File: src/rtl/result_readout_if.sv
`default_nettype none
// +--------------------------------------------------------------------------+
// | result_readout_if : results-SRAM read port plus single-lane result stream |
// | Revision: 1.0                                                            |
// +--------------------------------------------------------------------------+
interface result_readout_if #(
  parameter int ADDRESSSIZE    = 10,
  parameter int PARTIAL_SUM_BW = 20,
  parameter int MATRIX_SIZE    = 8,
  parameter int LANE_BW        = $clog2(MATRIX_SIZE)
);
  logic                                  sram_read_enable;
  logic [ADDRESSSIZE-1:0]                sram_address;
  logic [PARTIAL_SUM_BW*MATRIX_SIZE-1:0] sram_data_in;
  logic                                  out_valid;
  logic                                  out_ready;
  logic [PARTIAL_SUM_BW-1:0]             out_data;
  logic [LANE_BW-1:0]                    out_lane;
  logic                                  out_last;

  modport master (
    output sram_read_enable, sram_address, out_valid, out_data, out_lane, out_last,
    input  sram_data_in, out_ready
  );

  modport slave (
    input  sram_read_enable, sram_address, out_valid, out_data, out_lane, out_last,
    output sram_data_in, out_ready
  );
endinterface
`default_nettype wire

File: src/rtl/result_readout.sv
`default_nettype none
// +--------------------------------------------------------------------------+
// | result_readout : drains a range of results-SRAM rows onto a lane stream  |
// | Revision: 1.0                                                            |
// +--------------------------------------------------------------------------+
module result_readout #(
  parameter int ADDRESSSIZE    = 10,
  parameter int PARTIAL_SUM_BW = 20,
  parameter int MATRIX_SIZE    = 8,
  parameter int LANE_BW        = $clog2(MATRIX_SIZE)
) (
  input  wire                   clk,
  input  wire                   rstn,
  input  wire                   start,
  input  wire [ADDRESSSIZE-1:0] base_address,
  input  wire [ADDRESSSIZE-1:0] row_count,
  output logic                  busy,
  output logic                  done,
  result_readout_if.master      bus
);

  typedef enum logic [2:0] {
    IDLE    = 3'd0,
    REQ     = 3'd1,
    CAPTURE = 3'd2,
    SEND    = 3'd3,
    DONE    = 3'd4
  } state_t;

  localparam logic [LANE_BW-1:0]     LAST_LANE = LANE_BW'(MATRIX_SIZE - 1);
  localparam logic [ADDRESSSIZE-1:0] ONE_ROW   = ADDRESSSIZE'(1);

  state_t                                state;
  state_t                                state_next;
  logic [ADDRESSSIZE-1:0]                row_base;
  logic [ADDRESSSIZE-1:0]                total_rows;
  logic [ADDRESSSIZE-1:0]                row;
  logic [ADDRESSSIZE-1:0]                row_inc;
  logic [LANE_BW-1:0]                    lane;
  logic [PARTIAL_SUM_BW*MATRIX_SIZE-1:0] row_buf;
  logic [PARTIAL_SUM_BW-1:0]             lane_word [MATRIX_SIZE];
  logic                                  in_send;
  logic                                  last_lane;

  genvar g;
  generate
    for (g = 0; g < MATRIX_SIZE; g++) begin : g_lane_view
      assign lane_word[g] = row_buf[g*PARTIAL_SUM_BW +: PARTIAL_SUM_BW];
    end
  endgenerate

  assign in_send   = (state == SEND);
  assign last_lane = (lane == LAST_LANE);
  assign row_inc   = row + ONE_ROW;

  always_ff @(posedge clk or negedge rstn) begin
    if (!rstn) begin
      state <= IDLE;
    end else begin
      state <= state_next;
    end
  end

  always_comb begin
    state_next = state;
    case (state)
      IDLE: begin
        if (start) begin
          state_next = (row_count == '0) ? DONE : REQ;
        end
      end
      REQ:     state_next = CAPTURE;
      CAPTURE: state_next = SEND;
      SEND: begin
        if (bus.out_ready && last_lane) begin
          state_next = (row_inc < total_rows) ? REQ : DONE;
        end
      end
      DONE:    state_next = IDLE;
      default: state_next = IDLE;
    endcase
  end

  // Counters and the row buffer only move in the state that owns them.
  always_ff @(posedge clk or negedge rstn) begin
    if (!rstn) begin
      row_base   <= '0;
      total_rows <= '0;
      row        <= '0;
      lane       <= '0;
      row_buf    <= '0;
    end else begin
      case (state)
        IDLE: begin
          if (start) begin
            row_base   <= base_address;
            total_rows <= row_count;
            row        <= '0;
          end
        end
        CAPTURE: begin
          row_buf <= bus.sram_data_in;
          lane    <= '0;
        end
        SEND: begin
          if (bus.out_ready) begin
            lane <= lane + 1'b1;
            if (last_lane) begin
              row <= row_inc;
            end
          end
        end
        default: begin
        end
      endcase
    end
  end

  // Address addition wraps naturally at the SRAM boundary.
  assign bus.sram_read_enable = (state == REQ);
  assign bus.sram_address     = (state == REQ) ? (row_base + row) : '0;
  assign bus.out_valid        = in_send;
  assign bus.out_data         = in_send ? lane_word[lane] : '0;
  assign bus.out_lane         = in_send ? lane : '0;
  assign bus.out_last         = in_send && last_lane && (row == total_rows - ONE_ROW);
  assign busy                 = (state != IDLE);
  assign done                 = (state == DONE);

endmodule
`default_nettype wire

File: src/flat_wrapper.sv
// flat-port wrapper written by rule: the top's interface ports become plain ports
module result_readout_flat 
#(
  parameter int ADDRESSSIZE    = 10,
  parameter int PARTIAL_SUM_BW = 20,
  parameter int MATRIX_SIZE    = 8,
  parameter int LANE_BW        = $clog2(MATRIX_SIZE)
)
  (clk, rstn, start, base_address, row_count, busy, done, bus_sram_read_enable, bus_sram_address, bus_out_valid, bus_out_data, bus_out_lane, bus_out_last, bus_sram_data_in, bus_out_ready);
  result_readout_if #(.ADDRESSSIZE(ADDRESSSIZE), .PARTIAL_SUM_BW(PARTIAL_SUM_BW), .MATRIX_SIZE(MATRIX_SIZE), .LANE_BW(LANE_BW)) bus_i ();
  input  wire clk;
  input  wire rstn;
  input  wire start;
  input  wire [ADDRESSSIZE-1:0] base_address;
  input  wire [ADDRESSSIZE-1:0] row_count;
  output logic busy;
  output logic done;
  output wire logic [$bits(bus_i.sram_read_enable)-1:0] bus_sram_read_enable;
  output wire logic [$bits(bus_i.sram_address)-1:0] bus_sram_address;
  output wire logic [$bits(bus_i.out_valid)-1:0] bus_out_valid;
  output wire logic [$bits(bus_i.out_data)-1:0] bus_out_data;
  output wire logic [$bits(bus_i.out_lane)-1:0] bus_out_lane;
  output wire logic [$bits(bus_i.out_last)-1:0] bus_out_last;
  input wire logic [$bits(bus_i.sram_data_in)-1:0] bus_sram_data_in;
  input wire logic [$bits(bus_i.out_ready)-1:0] bus_out_ready;
  assign bus_sram_read_enable = bus_i.sram_read_enable;
  assign bus_sram_address = bus_i.sram_address;
  assign bus_out_valid = bus_i.out_valid;
  assign bus_out_data = bus_i.out_data;
  assign bus_out_lane = bus_i.out_lane;
  assign bus_out_last = bus_i.out_last;
  assign bus_i.sram_data_in = bus_sram_data_in;
  assign bus_i.out_ready = bus_out_ready;
  result_readout #(.ADDRESSSIZE(ADDRESSSIZE), .PARTIAL_SUM_BW(PARTIAL_SUM_BW), .MATRIX_SIZE(MATRIX_SIZE), .LANE_BW(LANE_BW)) u_core (.clk(clk), .rstn(rstn), .start(start), .base_address(base_address), .row_count(row_count), .busy(busy), .done(done), .bus(bus_i));
endmodule
File: config.mk
export PLATFORM = asap7
export DESIGN_NAME = result_readout_flat
export DESIGN_NICKNAME = d
export VERILOG_FILES = /design/src/rtl/result_readout_if.sv /design/src/rtl/result_readout.sv /design/src/flat_wrapper.sv
export SDC_FILE = /design/constraint.sdc
export NUM_CORES = 1
export LEC_CHECK = 0
export ABC_CLOCK_PERIOD_IN_PS = 630
export BUFFER_PORTS_ARGS = -buffer_cell BUFx2_ASAP7_75t_R
export CORE_AREA = 2 2 25.5 25.7
export CORNER = WC
export DETAILED_ROUTE_END_ITERATION = 6
export DIE_AREA = 0 0 27.5 27.7
export PLACE_DENSITY = 0.62
export SLEW_MARGIN = 30
export SYNTH_ARGS = -nofsm -noshare
export SYNTH_HDL_FRONTEND = slang
export SYNTH_SLANG_ARGS = --single-unit
File: constraint.sdc
# times in ps, capacitances in fF
create_clock -name clk -period 630 [get_ports clk]
set_input_delay 63 -clock clk [delete_from_list [all_inputs] [get_ports clk]]
set_output_delay 63 -clock clk [all_outputs]
set_load 3 [all_outputs]
After elaboration in Yosys (flattened, before gate mapping)
Cells that the tools add are included.

$add $sub $neg: 4. Multipliers: 0. Div/mod/pow operators: 0. Magnitude comparators: 2. Eq/ne operators: 10. Shifts and indexed selects: 0. Mux-type cells: 17. Bitwise gates (word level): 1. Reductions and logical operators: 12.

Operator list (count): $bmux W20 S3 (1); $mux W20 (3); $mux W10 (4); $pmux W10 S2 (1); $mux W3 (6); $pmux W3 S4 (1); $add A10 B1 Y10 const B (1); $add A10 B10 Y10 (1); $eq A10 B10 Y1 (1); $logic_not A10 Y1 (1); $lt A10 B10 Y1 (1); $sub A10 B1 Y10 const B (1); $ne A2 B2 Y1 const B (4); $eq A3 B2 Y1 const B (2); $eq A3 B3 Y1 const B (2); $pmux W3 S2 (1); $reduce_and A2 Y1 (3); $ge A4 B4 Y1 const B (1); $not A3 Y4 (1); $reduce_and A4 Y1 (1); $reduce_bool A2 Y1 (2); $add A3 B1 Y3 const B (1); $eq A3 B1 Y1 const B (1); $logic_and A1 B1 Y1 (3); 2 further kinds (2).

Bits in registers: 196. Bits in latches: 0. Memory bits (writable): 0. Memory bits (read-only): 0. Output and inout bits: 38. Logic and storage cells: 52. Memories: 0.

Longest topological paths before layout
Gate-level depths: netlist of the first run.

Depth in word-level cells: 5. Mapped depth: 11. Mapped depth without buffers: 9.

Worst setup path before layout of the first run
No wires, ideal clock.

Kind: reg2out. Start point: register u_core.row[1]. End point: output bus_sram_address[8]. Data arrival time: 563.9 ps. Data required time: 567.0 ps. Slack: 3.1 ps. Cell stages (with the launch flop): 12. Path buffers: 2. Path through: DFFASRHQNx1 > BUFx2 > OAI22x1 > OA21x2 > BUFx2 > FAx1 > MAJx2 > MAJx2 > MAJx2 > MAJx2 > XNOR2x2 > AND2x2.

Longest elaborated chain between the ends: 2.

Ends and longest elaborated chain: from (decl) (line result_readout.sv:37) `logic [ADDRESSSIZE-1:0] row;`; from (signal assigned) (line result_readout.sv:109) `row <= row_inc;`; $add A10 B10 Y10 (line result_readout.sv:121) `assign bus.sram_address = (state == REQ) ? (row_base + row) : '0;`; $mux W10 (line result_readout.sv:121); to (decl) (line flat_wrapper.sv:19) `output wire logic [$bits(bus_i.sram_address)-1:0] bus_sram_address;`.

Every way passes these cells.

Worst setup path after layout of the first run
Same ends and word-level chain as after synthesis.

==> results of run 1 <==
-- worst reg2reg max path: cells and delay by family (launching register included) --
family / cells / stage delay (ps)
buffers and inverters: 3 / 126
DFF: 1 / 114
and+or+nand+nor: 2 / 125
AOI/OAI and AO/OA: 5 / 222
-- path summary, 6_finish.rpt --
| kind | start | endpoint |
|---|---|---|
| min reg2reg | u_core.row_buf[63]$_DFFE_PN0P_ | u_core.row_buf[63]$_DFFE_PN0P_ |
| max reg2reg | u_core.row[1]$_DFFE_PN0P_ | u_core.state[2]$_DFFE_PN0P_ |
| max in group asynchronous | rstn | u_core.row_buf[125]$_DFFE_PN0P_ |
| min | bus_sram_data_in[5] | u_core.row_buf[5]$_DFFE_PN0P_ |
| min in group asynchronous | rstn | u_core.row_buf[152]$_DFFE_PN0P_ |
| max | u_core.row[1]$_DFFE_PN0P_ | bus_sram_address[8] |
-- through the flow --
| step | setup TNS (ps) | area (um2) | total power, mW |
|---|---|---|---|
| final | -99.4 | 226 | 1.91 |
| after global routing | -206 | 226 | 2.00 |
| after CTS | -159 | 224 | 1.91 |
| after detailed placement | 0 | 189 | 1.56 |
| after global placement | 0 | 188 | 1.55 |
| after floorplan | 0 | 172 | 1.40 |
-- metal layers --
metal	up-vias	share of wire, %	wire, um	track usage, %
M5	0	3.6	164	2.17
M3	761	49	2210	14.6
M7	-	0	0	0
M6	0	0	0	0
M1	5306	-	-	-
M2	7420	38	1720	15.4
M4	123	9.4	426	2.65
-- layout by cell type (no fill, tap or decap), types with 5 or more instances in the layout --
| cell | netlist | layout |
|---|---|---|
| XNOR2x2_ASAP7_75t_R | 18 | 18 |
| NAND2x1_ASAP7_75t_R | 91 | 91 |
| AND4x1_ASAP7_75t_R | 5 | 5 |
| NOR2x1_ASAP7_75t_R | 183 | 183 |
| OAI22x1_ASAP7_75t_R | 5 | 5 |
| OR4x1_ASAP7_75t_R | 7 | 7 |
| AND3x1_ASAP7_75t_R | 35 | 35 |
| OA21x2_ASAP7_75t_R | 18 | 18 |
| OA211x2_ASAP7_75t_R | 89 | 89 |
| AO21x1_ASAP7_75t_R | 201 | 201 |
| OAI21x1_ASAP7_75t_R | 9 | 9 |
| DFFASRHQNx1_ASAP7_75t_R | 196 | 196 |
| OR2x2_ASAP7_75t_R | 5 | 5 |
| AOI21x1_ASAP7_75t_R | 6 | 6 |
| BUFx3_ASAP7_75t_R | 1 | 12 |
| BUFx2_ASAP7_75t_R | 96 | 611 |
| TIEHIx1_ASAP7_75t_R | 1 | 196 |
| OR3x1_ASAP7_75t_R | 58 | 58 |
| INVx1_ASAP7_75t_R | 107 | 101 |
| BUFx16f_ASAP7_75t_R | 0 | 16 |
| XOR2x2_ASAP7_75t_R | 8 | 8 |
| BUFx8_ASAP7_75t_R | 0 | 5 |
| AND2x2_ASAP7_75t_R | 23 | 22 |
| MAJx2_ASAP7_75t_R | 7 | 7 |
| BUFx6f_ASAP7_75t_R | 4 | 14 |
-- flip-flops by register name, indices dropped and copies added, names as in the netlist --
register / count
u_core.row_buf: 160
u_core.total_rows: 10
u_core.row: 10
u_core.state: 3
u_core.row_base: 10
u_core.lane: 3
-- power by group through the flow --
stage	Sequential [mW]	Clock, mW	Combinational (mW)
after CTS	0.600	0.304	1.01
final	0.599	0.300	1.02
after floorplan	0.584	0	0.817
after detailed placement	0.610	0	0.953
after global routing	0.609	0.314	1.07
after global placement	0.608	0	0.944
-- what timing repair did --
action	4_1_cts	5_1_grt
hold buffers	348	4
pin swaps	10	13
setup endpoints to repair	24	25
endpoints found under the hold margin	247	4
setup buffers	20	14
-- cell families after synthesis --
group,count (synthesis),synth area share (%)
and+or+nand+nor,413,22.4
AOI/OAI and AO/OA,343,21.1
buffers and inverters,208,7.57
DFF,196,45.5
xor gates and xnor gates,26,2.56
adders and majority gates,9,0.813
other,1,0.0268
-- final cells by class --
type                            instances  area, um2  area share [%]
Sequential cell                       196       74.3            32.8
Inverter                              107       4.80            2.12
Tie cell                              196       8.57            3.79
Multi-Input combinational cell        791       76.5            33.8
Tap cell                              174       5.07            2.24
Timing Repair Buffer                  644       48.7            21.5
Clock buffer                           21       5.93            2.62
Clock inverter                         11       2.54            1.12
==> reports/metrics.cfg, run 1 <==
[placed_design]
pre_cts_ws_ps = 28.9
dp.cells = 1722
port-buffer-count = 221
gp_congestion = 0.556
detailedPlacementHpwl_um = 3280

[logic_synthesis]
synth-warning-count = 1
ys_ff_latch = 196
synth_top_cells_by_count = AO21x1_ASAP7_75t_R, DFFASRHQNx1_ASAP7_75t_R, NOR2x1_ASAP7_75t_R
synthDominantCellAreaShare_pct = 45.5
ys_top_cells_by_area = DFFASRHQNx1_ASAP7_75t_R, AO21x1_ASAP7_75t_R, NOR2x1_ASAP7_75t_R
yosysTopAreaCell = DFFASRHQNx1_ASAP7_75t_R
mapped_area_um2 = 163
synth_cell_type_count = 33
synth.most_common_cell = AO21x1_ASAP7_75t_R
prevailing_post_synth_register_cell = DFFASRHQNx1_ASAP7_75t_R
postSynthCellCount = 1196
synth-seq-area-share_pct = 45.5
syn_avg_cell_area_um2 = 0.136
async_reset_ff_share_pct = 100

[route]
remaining_number_of_nets_flagged_by_the_antenna_check_after_routing = 0
routed_wire_length_per_instance_um = 2.12
drc = 0
via_count = 13600
drt_pass1_iterations = 4
initialDrtViolationCount = 459
postRouteWirelength_um = 4530
vias_per_cell = 6.36

[power_and_ir_drop]
irDropWorstVdd_mv = 2.38
pwr-share-seq_pct = 31.3
power_frac_clock_pct = 15.7
pwr-share-comb_pct = 53.0
intPower_mw = 1.18
power_switching_uw = 729
total_leakage_power_nw = 2240
power.density_cell_area_nw_per_um2 = 8450
swShare_pct = 38.1

[sta]
finalMaxSlewViolations = 0
final.period_utilization_pct = 110
fin_hold_ws_ps = 8.92
maxClockFrequency_ghz = 1.44
fin_ws_ps = -62.1
final-setup-viol-count = 3
relSlewSlack_pct = 38.4
period_needed_ps = 692
worst_clock_skew_ps = 12.5
rsz0062_at_grt = yes
worstMarginPinSlew_ps = 197
final-hold-violation-count = 0

[clock_network]
cts-htree-levels = 4
cts.sinks = 196
clk_pin_slew_worst_paths_ps = 22
cts_root_buf = BUFx8_ASAP7_75t_R
cts_tree = done
clock_latency_ps = 121
clock_buffers_created_by_tritoncts = 17
cts.path.max_buffers = 2

[setup_path]
cp_num_buf_inv = 1
end_kind = output pin
cp.arrival_ps = 629
timing.critical_path.from_type = flop
crit_path_max_fanout = 4
slowest_delay_ps = 108
cp_data_required_time_ps = 567
timing.setup.critical_path_class = flop to output pin
cp.depth = 10
path_depth_of_the_worst_reg2reg_path = 10
critPathSlowestCell = DFFASRHQNx1_ASAP7_75t_R
worst_path_dominant_cell_family = adder cells
reg2reg_setup_slack_ps = 16
critical_path.most_common_cell = MAJx2_ASAP7_75t_R
critical_path_cell_sequence = AOI211x1 -> OA21x2 -> FAx1 -> MAJx2 -> MAJx2 -> MAJx2 -> MAJx2 -> XNOR2x2 -> AND2x4 -> BUFx6f

[layout]
antenna_cells = 0
final_net_count = 2139
drive_above_1_share_pct = 43.4
final_cell_count_without_fillers = 2140
synthToLayoutAreaGrowth_pct = 38.8
nFillCells = 2534
fin_util_pct = 41.1

[floorplan]
boundaryPins = 222
start_util_pct = 29.6
placement_rows = 87
core_area_um2 = 551
floorplan.die.width_um = 27.5
die_area_um2 = 762
die_h_um = 27.7

[global_routing]
grt_total_ovfl = 0
global_route.usage.total_pct = 7.15
grt_first_pass_wirelength_um = 6960
grt_max_degree = 69
grt_pass1_vias = 12900

[status]
status = complete, but fails checks
violations_in_the_final_reports = setup timing

[hold_path]
holdPathStages = 3
worstHoldPathType = primary input to flop

[run]
maxCapViolCount = 0

No activity file was read; power rests on OpenSTA's default activity.
==> run 2, diff against run 1 <==
--- a/config.mk
+++ b/config.mk
@@ -5,13 +5,15 @@
 export SDC_FILE = /design/constraint.sdc
 export NUM_CORES = 1
 export LEC_CHECK = 0
+export ABC_AREA = 1
 export ABC_CLOCK_PERIOD_IN_PS = 630
 export BUFFER_PORTS_ARGS = -buffer_cell BUFx2_ASAP7_75t_R
-export CORE_AREA = 2 2 25.5 25.7
+export CORE_AREA = 1.5 1.5 24.7 24.9
 export CORNER = WC
 export DETAILED_ROUTE_END_ITERATION = 6
-export DIE_AREA = 0 0 27.5 27.7
+export DIE_AREA = 0 0 26.2 26.4
 export PLACE_DENSITY = 0.62
+export SKIP_LAST_GASP = 1
 export SLEW_MARGIN = 30
 export SYNTH_ARGS = -nofsm -noshare
 export SYNTH_HDL_FRONTEND = slang
==> reports/metrics.cfg, run 2 <==
[status]
status = complete, but fails checks  ; unchanged
violations_in_the_final_reports = setup timing  ; unchanged

[logic_synthesis]
synthDominantCellAreaShare_pct = 46.5  ; was 45.5%
mapped_area_um2 = 160  ; was 163 um2
async_reset_ff_share_pct = 100  ; unchanged
prevailing_post_synth_register_cell = DFFASRHQNx1_ASAP7_75t_R  ; unchanged
yosysTopAreaCell = DFFASRHQNx1_ASAP7_75t_R  ; unchanged
synth_top_cells_by_count = AO21x1_ASAP7_75t_R, DFFASRHQNx1_ASAP7_75t_R, INVx1_ASAP7_75t_R  ; was AO21x1_ASAP7_75t_R, DFFASRHQNx1_ASAP7_75t_R, NOR2x1_ASAP7_75t_R
postSynthCellCount = 1134  ; was 1,196
synth_cell_type_count = 37  ; was 33
synth.most_common_cell = AO21x1_ASAP7_75t_R  ; unchanged
synth-seq-area-share_pct = 46.5  ; was 45.5%
ys_top_cells_by_area = DFFASRHQNx1_ASAP7_75t_R, AO21x1_ASAP7_75t_R, NOR2x1_ASAP7_75t_R  ; unchanged
syn_avg_cell_area_um2 = 0.141  ; was 0.136 um2
synth-warning-count = 1  ; unchanged
ys_ff_latch = 196  ; unchanged

[floorplan]
die_h_um = 26.4  ; was 27.7 um
die_area_um2 = 692  ; was 762 um2
core_area_um2 = 538  ; was 551 um2
floorplan.die.width_um = 26.2  ; was 27.5 um
placement_rows = 86  ; was 87
boundaryPins = 222  ; unchanged
start_util_pct = 29.7  ; was 29.6%

[layout]
final_cell_area_um2 = 216  ; was 226 um2
largest_register = u_core.row_buf  ; unchanged
synthToLayoutAreaGrowth_pct = 35.5  ; was 38.8%
commonest_non_fill_non_tap_cell_in_the_layout = BUFx2_ASAP7_75t_R  ; unchanged
drive_above_1_share_pct = 35.8  ; was 43.4%
most-common-layout-cells = BUFx2_ASAP7_75t_R, AO21x1_ASAP7_75t_R, DFFASRHQNx1_ASAP7_75t_R, TIEHIx1_ASAP7_75t_R, INVx1_ASAP7_75t_R  ; was BUFx2_ASAP7_75t_R, AO21x1_ASAP7_75t_R, DFFASRHQNx1_ASAP7_75t_R, TIEHIx1_ASAP7_75t_R, NOR2x1_ASAP7_75t_R
largest_reg_flops = 160  ; unchanged
antenna_cells = 0  ; unchanged
final_net_count = 1992  ; was 2,139

[power_and_ir_drop]
irDropWorstVdd_mv = 2.01  ; was 2.38 mV
power.density_cell_area_nw_per_um2 = 7840  ; was 8450 nW/um2
total_leakage_power_nw = 2190  ; was 2240 nW
design_power_total_mw = 1.70  ; was 1.91 mW

[placed_design]
port-buffer-count = 221  ; unchanged
gp_congestion = 0.577  ; was 0.556
placed_cell_area_um2 = 186  ; was 189 um2
detailedPlacementHpwl_um = 3330  ; was 3280 um
pre_cts_ws_ps = 43.3  ; was 28.9 ps

[sta]
final.period_utilization_pct = 109  ; was 110%
sum_of_negative_setup_slack_ps = -136  ; was -99.4 ps
relSlewSlack_pct = 41.6  ; was 38.4%
rsz0062_at_grt = yes  ; unchanged
final-setup-viol-count = 3  ; unchanged
maxClockFrequency_ghz = 1.45  ; was 1.44 GHz
worst_clock_skew_ps = 18.1  ; was 12.5 ps
finalMaxSlewViolations = 0  ; unchanged
final-hold-violation-count = 0  ; unchanged
worstMarginPinSlew_ps = 187  ; was 197 ps
fin_ws_ps = -59.1  ; was -62.1 ps
period_needed_ps = 689  ; was 692 ps

[setup_path]
cp_data_required_time_ps = 567  ; about the same
timing.critical_path.from_type = flop  ; unchanged
end_kind = output pin  ; unchanged
crit_path_max_fanout = 2  ; was 4
cp.arrival_ps = 626  ; was 629 ps
timing.setup.critical_path_class = flop to output pin  ; unchanged

[clock_network]
clock_latency_ps = 127  ; was 121 ps
cts_root_buf = BUFx8_ASAP7_75t_R  ; unchanged
clk_pin_slew_worst_paths_ps = 21  ; was 22 ps
clock_buffers_created_by_tritoncts = 17  ; unchanged
cts.sinks = 196  ; unchanged
cts_tree = done  ; unchanged
cts.path.max_buffers = 2  ; unchanged
cts-htree-levels = 4  ; unchanged

[route]
initialDrtViolationCount = 343  ; was 459
drt_pass1_iterations = 4  ; unchanged
vias_per_cell = 6.79  ; was 6.36
via_count = 13500  ; was 13,600
remaining_number_of_nets_flagged_by_the_antenna_check_after_routing = 0  ; unchanged
routed_wire_length_per_instance_um = 2.36  ; was 2.12 um
postRouteWirelength_um = 4700  ; was 4530 um
drc = 0  ; unchanged

[global_routing]
global_route.usage.total_pct = 8.08  ; was 7.15%
grt_total_ovfl = 0  ; unchanged
grt_max_degree = 110  ; was 69
grt_pass1_vias = 12400  ; was 12,900
grt_first_pass_wirelength_um = 6920  ; was 6960 um

[run]
maxCapViolCount = 0  ; unchanged

[hold_path]
worstHoldPathType = primary input to flop  ; unchanged

==> run 2: cell count changes in the layout (fill, tap and decap cells not counted), sizes merged, moves of 29 or more <==
cell,delta
OR3,-57
NAND2,-54
NOR2,-64
AND3,+71
INV,+29
OA211,-88
BUF,-95
AOI21,+57
AO221,+37
==> run 2: critical path, cell delays in order (launching register included) <==
cell and delay (ps):
DFFASRHQNx1_ASAP7_75t_R 100, NOR2x2_ASAP7_75t_R 31, INVx4_ASAP7_75t_R 14, OAI21x1_ASAP7_75t_R 15, AO21x2_ASAP7_75t_R 46, FAx1_ASAP7_75t_R 55, NOR2x1_ASAP7_75t_R 39, OR3x1_ASAP7_75t_R 48
OA21x2_ASAP7_75t_R 30, NAND2x1_ASAP7_75t_R 23, AOI21x1_ASAP7_75t_R 22, AOI21x1_ASAP7_75t_R 20, OA21x2_ASAP7_75t_R 39, BUFx6f_ASAP7_75t_R 26
==> run 2: metrics by stage <==
step	cells	utilization, %	hold WS [ps]
after CTS	1960	39.5	0.0987
after floorplan	1329	-	34.8
after global placement	1659	34.4	93.5
final	1989	40.2	8.61
after detailed placement	1662	34.5	93.9
after global routing	1989	40.2	0.168
==> run 2: report_power, final <==
| part | internal [mW] | switching (mW) | total [mW] |
|---|---|---|---|
| logic | 0.420 | 0.468 | 0.889 |
| registers | 0.449 | 0.0763 | 0.526 |
| clock network | 0.161 | 0.121 | 0.282 |
| total | 1.03 | 0.665 | 1.70 |
==> run 2: cells by family after synthesis <==
logic type | after synthesis | share of synthesized area [%]
xor+xnor | 19 | 1.91
compound gates | 393 | 25.5
fa+ha+maj | 2 | 0.256
other cells | 1 | 0.0274
flops | 196 | 46.5
buf+inv | 225 | 8.25
simple gates | 298 | 17.6
==> run 2: worst paths after layout <==
| check | slack (ps) | depth (start not counted) | from | endpoint |
|---|---|---|---|---|
| setup / recovery | -59 | 13 | u_core.row[0]$_DFFE_PN0P_ | bus_sram_address[8] |
| max in group asynchronous | 459 | 5 | rstn | u_core.row_base[1]$_DFFE_PN0P_ |
| hold / removal | 9 | 3 | bus_sram_data_in[21] | u_core.row_buf[21]$_DFFE_PN0P_ |
| hold reg to reg | 101 | 2 | u_core.row_buf[75]$_DFFE_PN0P_ | u_core.row_buf[75]$_DFFE_PN0P_ |
| min in group asynchronous | 14 | 4 | rstn | u_core.row_buf[89]$_DFFE_PN0P_ |
| setup reg to reg | 65 | 12 | u_core.row[0]$_DFFE_PN0P_ | u_core.state[2]$_DFFE_PN0P_ |
==> run 2: metal layers <==
layer	track usage (%)	wire length [um]	vias to the layer above
M5	2.17	147	0
M6	0	0	0
M2	18.6	1740	7441
M3	15.9	2240	965
M1	-	-	4973
M7	0	0	-
M4	2.95	570	117
==> run 2: layout make-up <==
| type | count | area [um2] |
|---|---|---|
| fill | 2506 | 322 |
| sequential | 196 | 74.3 |
| multi-input combinational | 712 | 72.3 |
| timing repair buffer | 549 | 42.9 |
| tie | 196 | 8.57 |
| inverter | 134 | 6.12 |
| clock buffer | 21 | 5.83 |
| tap | 172 | 5.02 |
| clock inverter | 9 | 1.31 |
==> run 2: repair_timing <==
| item | in CTS | in global routing |
|---|---|---|
| endpoints found under the hold margin | 249 | 13 |
| setup buffers | 11 | 12 |
| hold buffers | 257 | 13 |
| endpoints found under the setup margin | 18 | 26 |
| pin swaps | 10 | 13 |
==> run 3, diff against run 2 <==
--- a/config.mk
+++ b/config.mk
@@ -10,6 +10,7 @@
 export BUFFER_PORTS_ARGS = -buffer_cell BUFx2_ASAP7_75t_R
 export CORE_AREA = 1.5 1.5 24.7 24.9
 export CORNER = WC
+export CTS_BUF_LIST = BUFx8_ASAP7_75t_R
 export DETAILED_ROUTE_END_ITERATION = 6
 export DIE_AREA = 0 0 26.2 26.4
 export PLACE_DENSITY = 0.62
==> reports/metrics.cfg, run 3 (synthesis results as in run 2) <==
[setup_path]
crit_path_max_fanout = 2  ; unchanged
cp.arrival_ps = 613  ; was 626 ps
path_depth_of_the_worst_reg2reg_path = 12  ; unchanged
crit-reg2reg-capture = u_core.state[2]$_DFFE_PN0P_  ; unchanged
end_kind = output pin  ; unchanged
timing.critical_path.from_type = flop  ; unchanged
timing.setup.critical_path_class = flop to output pin  ; unchanged
regToRegStartpoint = u_core.row[0]$_DFFE_PN0P_  ; unchanged
cp_data_required_time_ps = 567  ; about the same
reg2reg_setup_slack_ps = 59  ; was 65 ps

[global_routing]
global_route.peak_usage_layer = M2  ; unchanged
grt.m3_usage_pct = 14.9  ; was 15.9%
fraction_of_m2_tracks_used_by_global_routing_pct = 18.4  ; was 18.6%
grt_max_degree = 110  ; unchanged
global_route.usage.total_pct = 7.86  ; was 8.08%
grt_first_pass_wirelength_um = 6680  ; was 6920 um
grtUsagem4_pct = 2.93  ; was 2.95%
grt_total_ovfl = 0  ; unchanged
grt_pass1_vias = 11500  ; was 12,400

[status]
status = complete, but fails checks  ; unchanged
violations_in_the_final_reports = setup timing  ; unchanged

[hold_path]
worstHoldPathType = primary input to flop  ; unchanged
worstHoldEndpoint = u_core.row_buf[62]$_DFFE_PN0P_  ; was u_core.row_buf[21]$_DFFE_PN0P_
holdCritStartpoint = bus_sram_data_in[62]  ; was bus_sram_data_in[21]
holdPathStages = 3  ; unchanged

[route]
drc = 0  ; unchanged
drt_pass1_iterations = 4  ; unchanged
via_count = 12700  ; was 13,500
routed_wire_length_per_instance_um = 2.51  ; was 2.36 um
initialDrtViolationCount = 301  ; was 343
remaining_number_of_nets_flagged_by_the_antenna_check_after_routing = 0  ; unchanged
vias_per_cell = 7.04  ; was 6.79
postRouteWirelength_um = 4540  ; was 4700 um

[power_and_ir_drop]
irDropWorstVdd_mv = 1.84  ; was 2.01 mV
total_leakage_power_nw = 1950  ; was 2190 nW
design_power_total_mw = 1.58  ; was 1.70 mW
power.density_cell_area_nw_per_um2 = 7880  ; was 7840 nW/um2

[layout]
fin_util_pct = 37.3  ; was 40.2%
most-common-layout-cells = BUFx2_ASAP7_75t_R, AO21x1_ASAP7_75t_R, DFFASRHQNx1_ASAP7_75t_R, TIEHIx1_ASAP7_75t_R, INVx1_ASAP7_75t_R  ; unchanged
drive_above_1_share_pct = 28.4  ; was 35.8%
largest_reg_flops = 160  ; unchanged
antenna_cells = 0  ; unchanged
largest_register = u_core.row_buf  ; unchanged
final_net_count = 1814  ; was 1,992
synthToLayoutAreaGrowth_pct = 25.5  ; was 35.5%
commonest_non_fill_non_tap_cell_in_the_layout = BUFx2_ASAP7_75t_R  ; unchanged

[sta]
final-hold-violation-count = 0  ; unchanged
worstMarginPinSlew_ps = 194  ; was 187 ps
period_needed_ps = 676  ; was 689 ps
worst_clock_skew_ps = 6.31  ; was 18.1 ps
final-setup-viol-count = 2  ; was 3
final.period_utilization_pct = 107  ; was 109%
finalMaxSlewViolations = 0  ; unchanged
relSlewSlack_pct = 39.4  ; was 41.6%
maxClockFrequency_ghz = 1.48  ; was 1.45 GHz
fin_ws_ps = -45.6  ; was -59.1 ps
rsz0062_at_grt = yes  ; unchanged

[floorplan]
core_area_um2 = 538  ; unchanged
die_h_um = 26.4  ; unchanged
floorplan.die.width_um = 26.2  ; unchanged
start_util_pct = 29.7  ; unchanged
die_area_um2 = 692  ; unchanged
placement_rows = 86  ; unchanged
boundaryPins = 222  ; unchanged

[run]
maxCapViolCount = 0  ; unchanged

[clock_network]
cts-htree-levels = 4  ; unchanged
cts_root_buf = BUFx8_ASAP7_75t_R  ; unchanged
cts.sinks = 196  ; unchanged
cts_tree = done  ; unchanged
clock_buffers_created_by_tritoncts = 17  ; unchanged
clock_latency_ps = 99  ; was 127 ps
clk_pin_slew_worst_paths_ps = 30  ; was 21 ps
cts.path.max_buffers = 2  ; unchanged

[placed_design]
port-buffer-count = 221  ; unchanged
gp_congestion = 0.577  ; unchanged
detailedPlacementHpwl_um = 3330  ; unchanged

==> run 3: report_power, final <==
group	internal, mW	switching [mW]
clock	0.0834	0.106
sequential	0.448	0.0770
combinational	0.403	0.460
total	0.934	0.643
==> run 3: layer usage <==
layer	routed length (um)	vias up
M6	0	0
M5	153	0
M4	559	123
M1	-	4617
M3	2110	919
M7	0	-
M2	1720	7085
==> run 3: worst max-delay path, stage by stage (launching register included) <==
cell                     delay, ps
DFFASRHQNx1_ASAP7_75t_R        103
NOR2x2_ASAP7_75t_R              31
INVx4_ASAP7_75t_R               14
OAI21x1_ASAP7_75t_R             15
AO21x2_ASAP7_75t_R              46
FAx1_ASAP7_75t_R                54
NOR2x1_ASAP7_75t_R              40
OR3x1_ASAP7_75t_R               48
OA21x2_ASAP7_75t_R              30
NAND2x1_ASAP7_75t_R             23
AOI21x1_ASAP7_75t_R             22
AOI21x1_ASAP7_75t_R             20
OA21x2_ASAP7_75t_R              40
BUFx6f_ASAP7_75t_R              26
==> run 3: worst max-delay path by stage <==
stage	end	startpoint	slack (ps)
finish	bus_sram_address[8]	u_core.row[0]$_DFFE_PN0P_	-46
global route	bus_sram_address[8]	u_core.row_base[0]$_DFFE_PN0P_	-78
CTS	bus_sram_address[8]	u_core.row_base[0]$_DFFE_PN0P_	-55
detailed placement	bus_sram_address[8]	u_core.row_base[0]$_DFFE_PN0P_	43
global placement	bus_sram_address[8]	u_core.row_base[0]$_DFFE_PN0P_	42
floorplan	bus_sram_address[8]	u_core.row[0]$_DFFE_PN0P_	42
==> run 3: stage by stage <==
step	hold WS, ps	setup TNS [ps]	area, um2	worst slack, ps	cells
2_1_floorplan	34.8	0	168	42.4	1329
3_3_place_gp	93.5	0	185	42.1	1659
3_5_place_dp	93.9	0	186	43.3	1662
5_1_grt	0.155	-204	200	-78.0	1811
6_report	10.2	-86.4	200	-45.6	1811
4_1_cts	2.79	-102	198	-55.3	1793
==> run 3: final cells by class <==
class | instances | area (um2)
flip-flops and latches | 196 | 74.3
clock buffers | 18 | 3.15
multi-input cells | 712 | 72.3
well taps | 172 | 5.02
inverters | 134 | 6.08
clock inverters | 12 | 1.46
repair buffers | 371 | 29.6
fillers | 2559 | 337
tie cells | 196 | 8.57
==> run 3: what timing repair did <==
action                     CTS  global route
setup buffers                9             8
setup endpoints to repair    4            24
pin swaps                    8            12
resized for setup            6            12
hold endpoints to repair   158             6
hold buffers                92             6
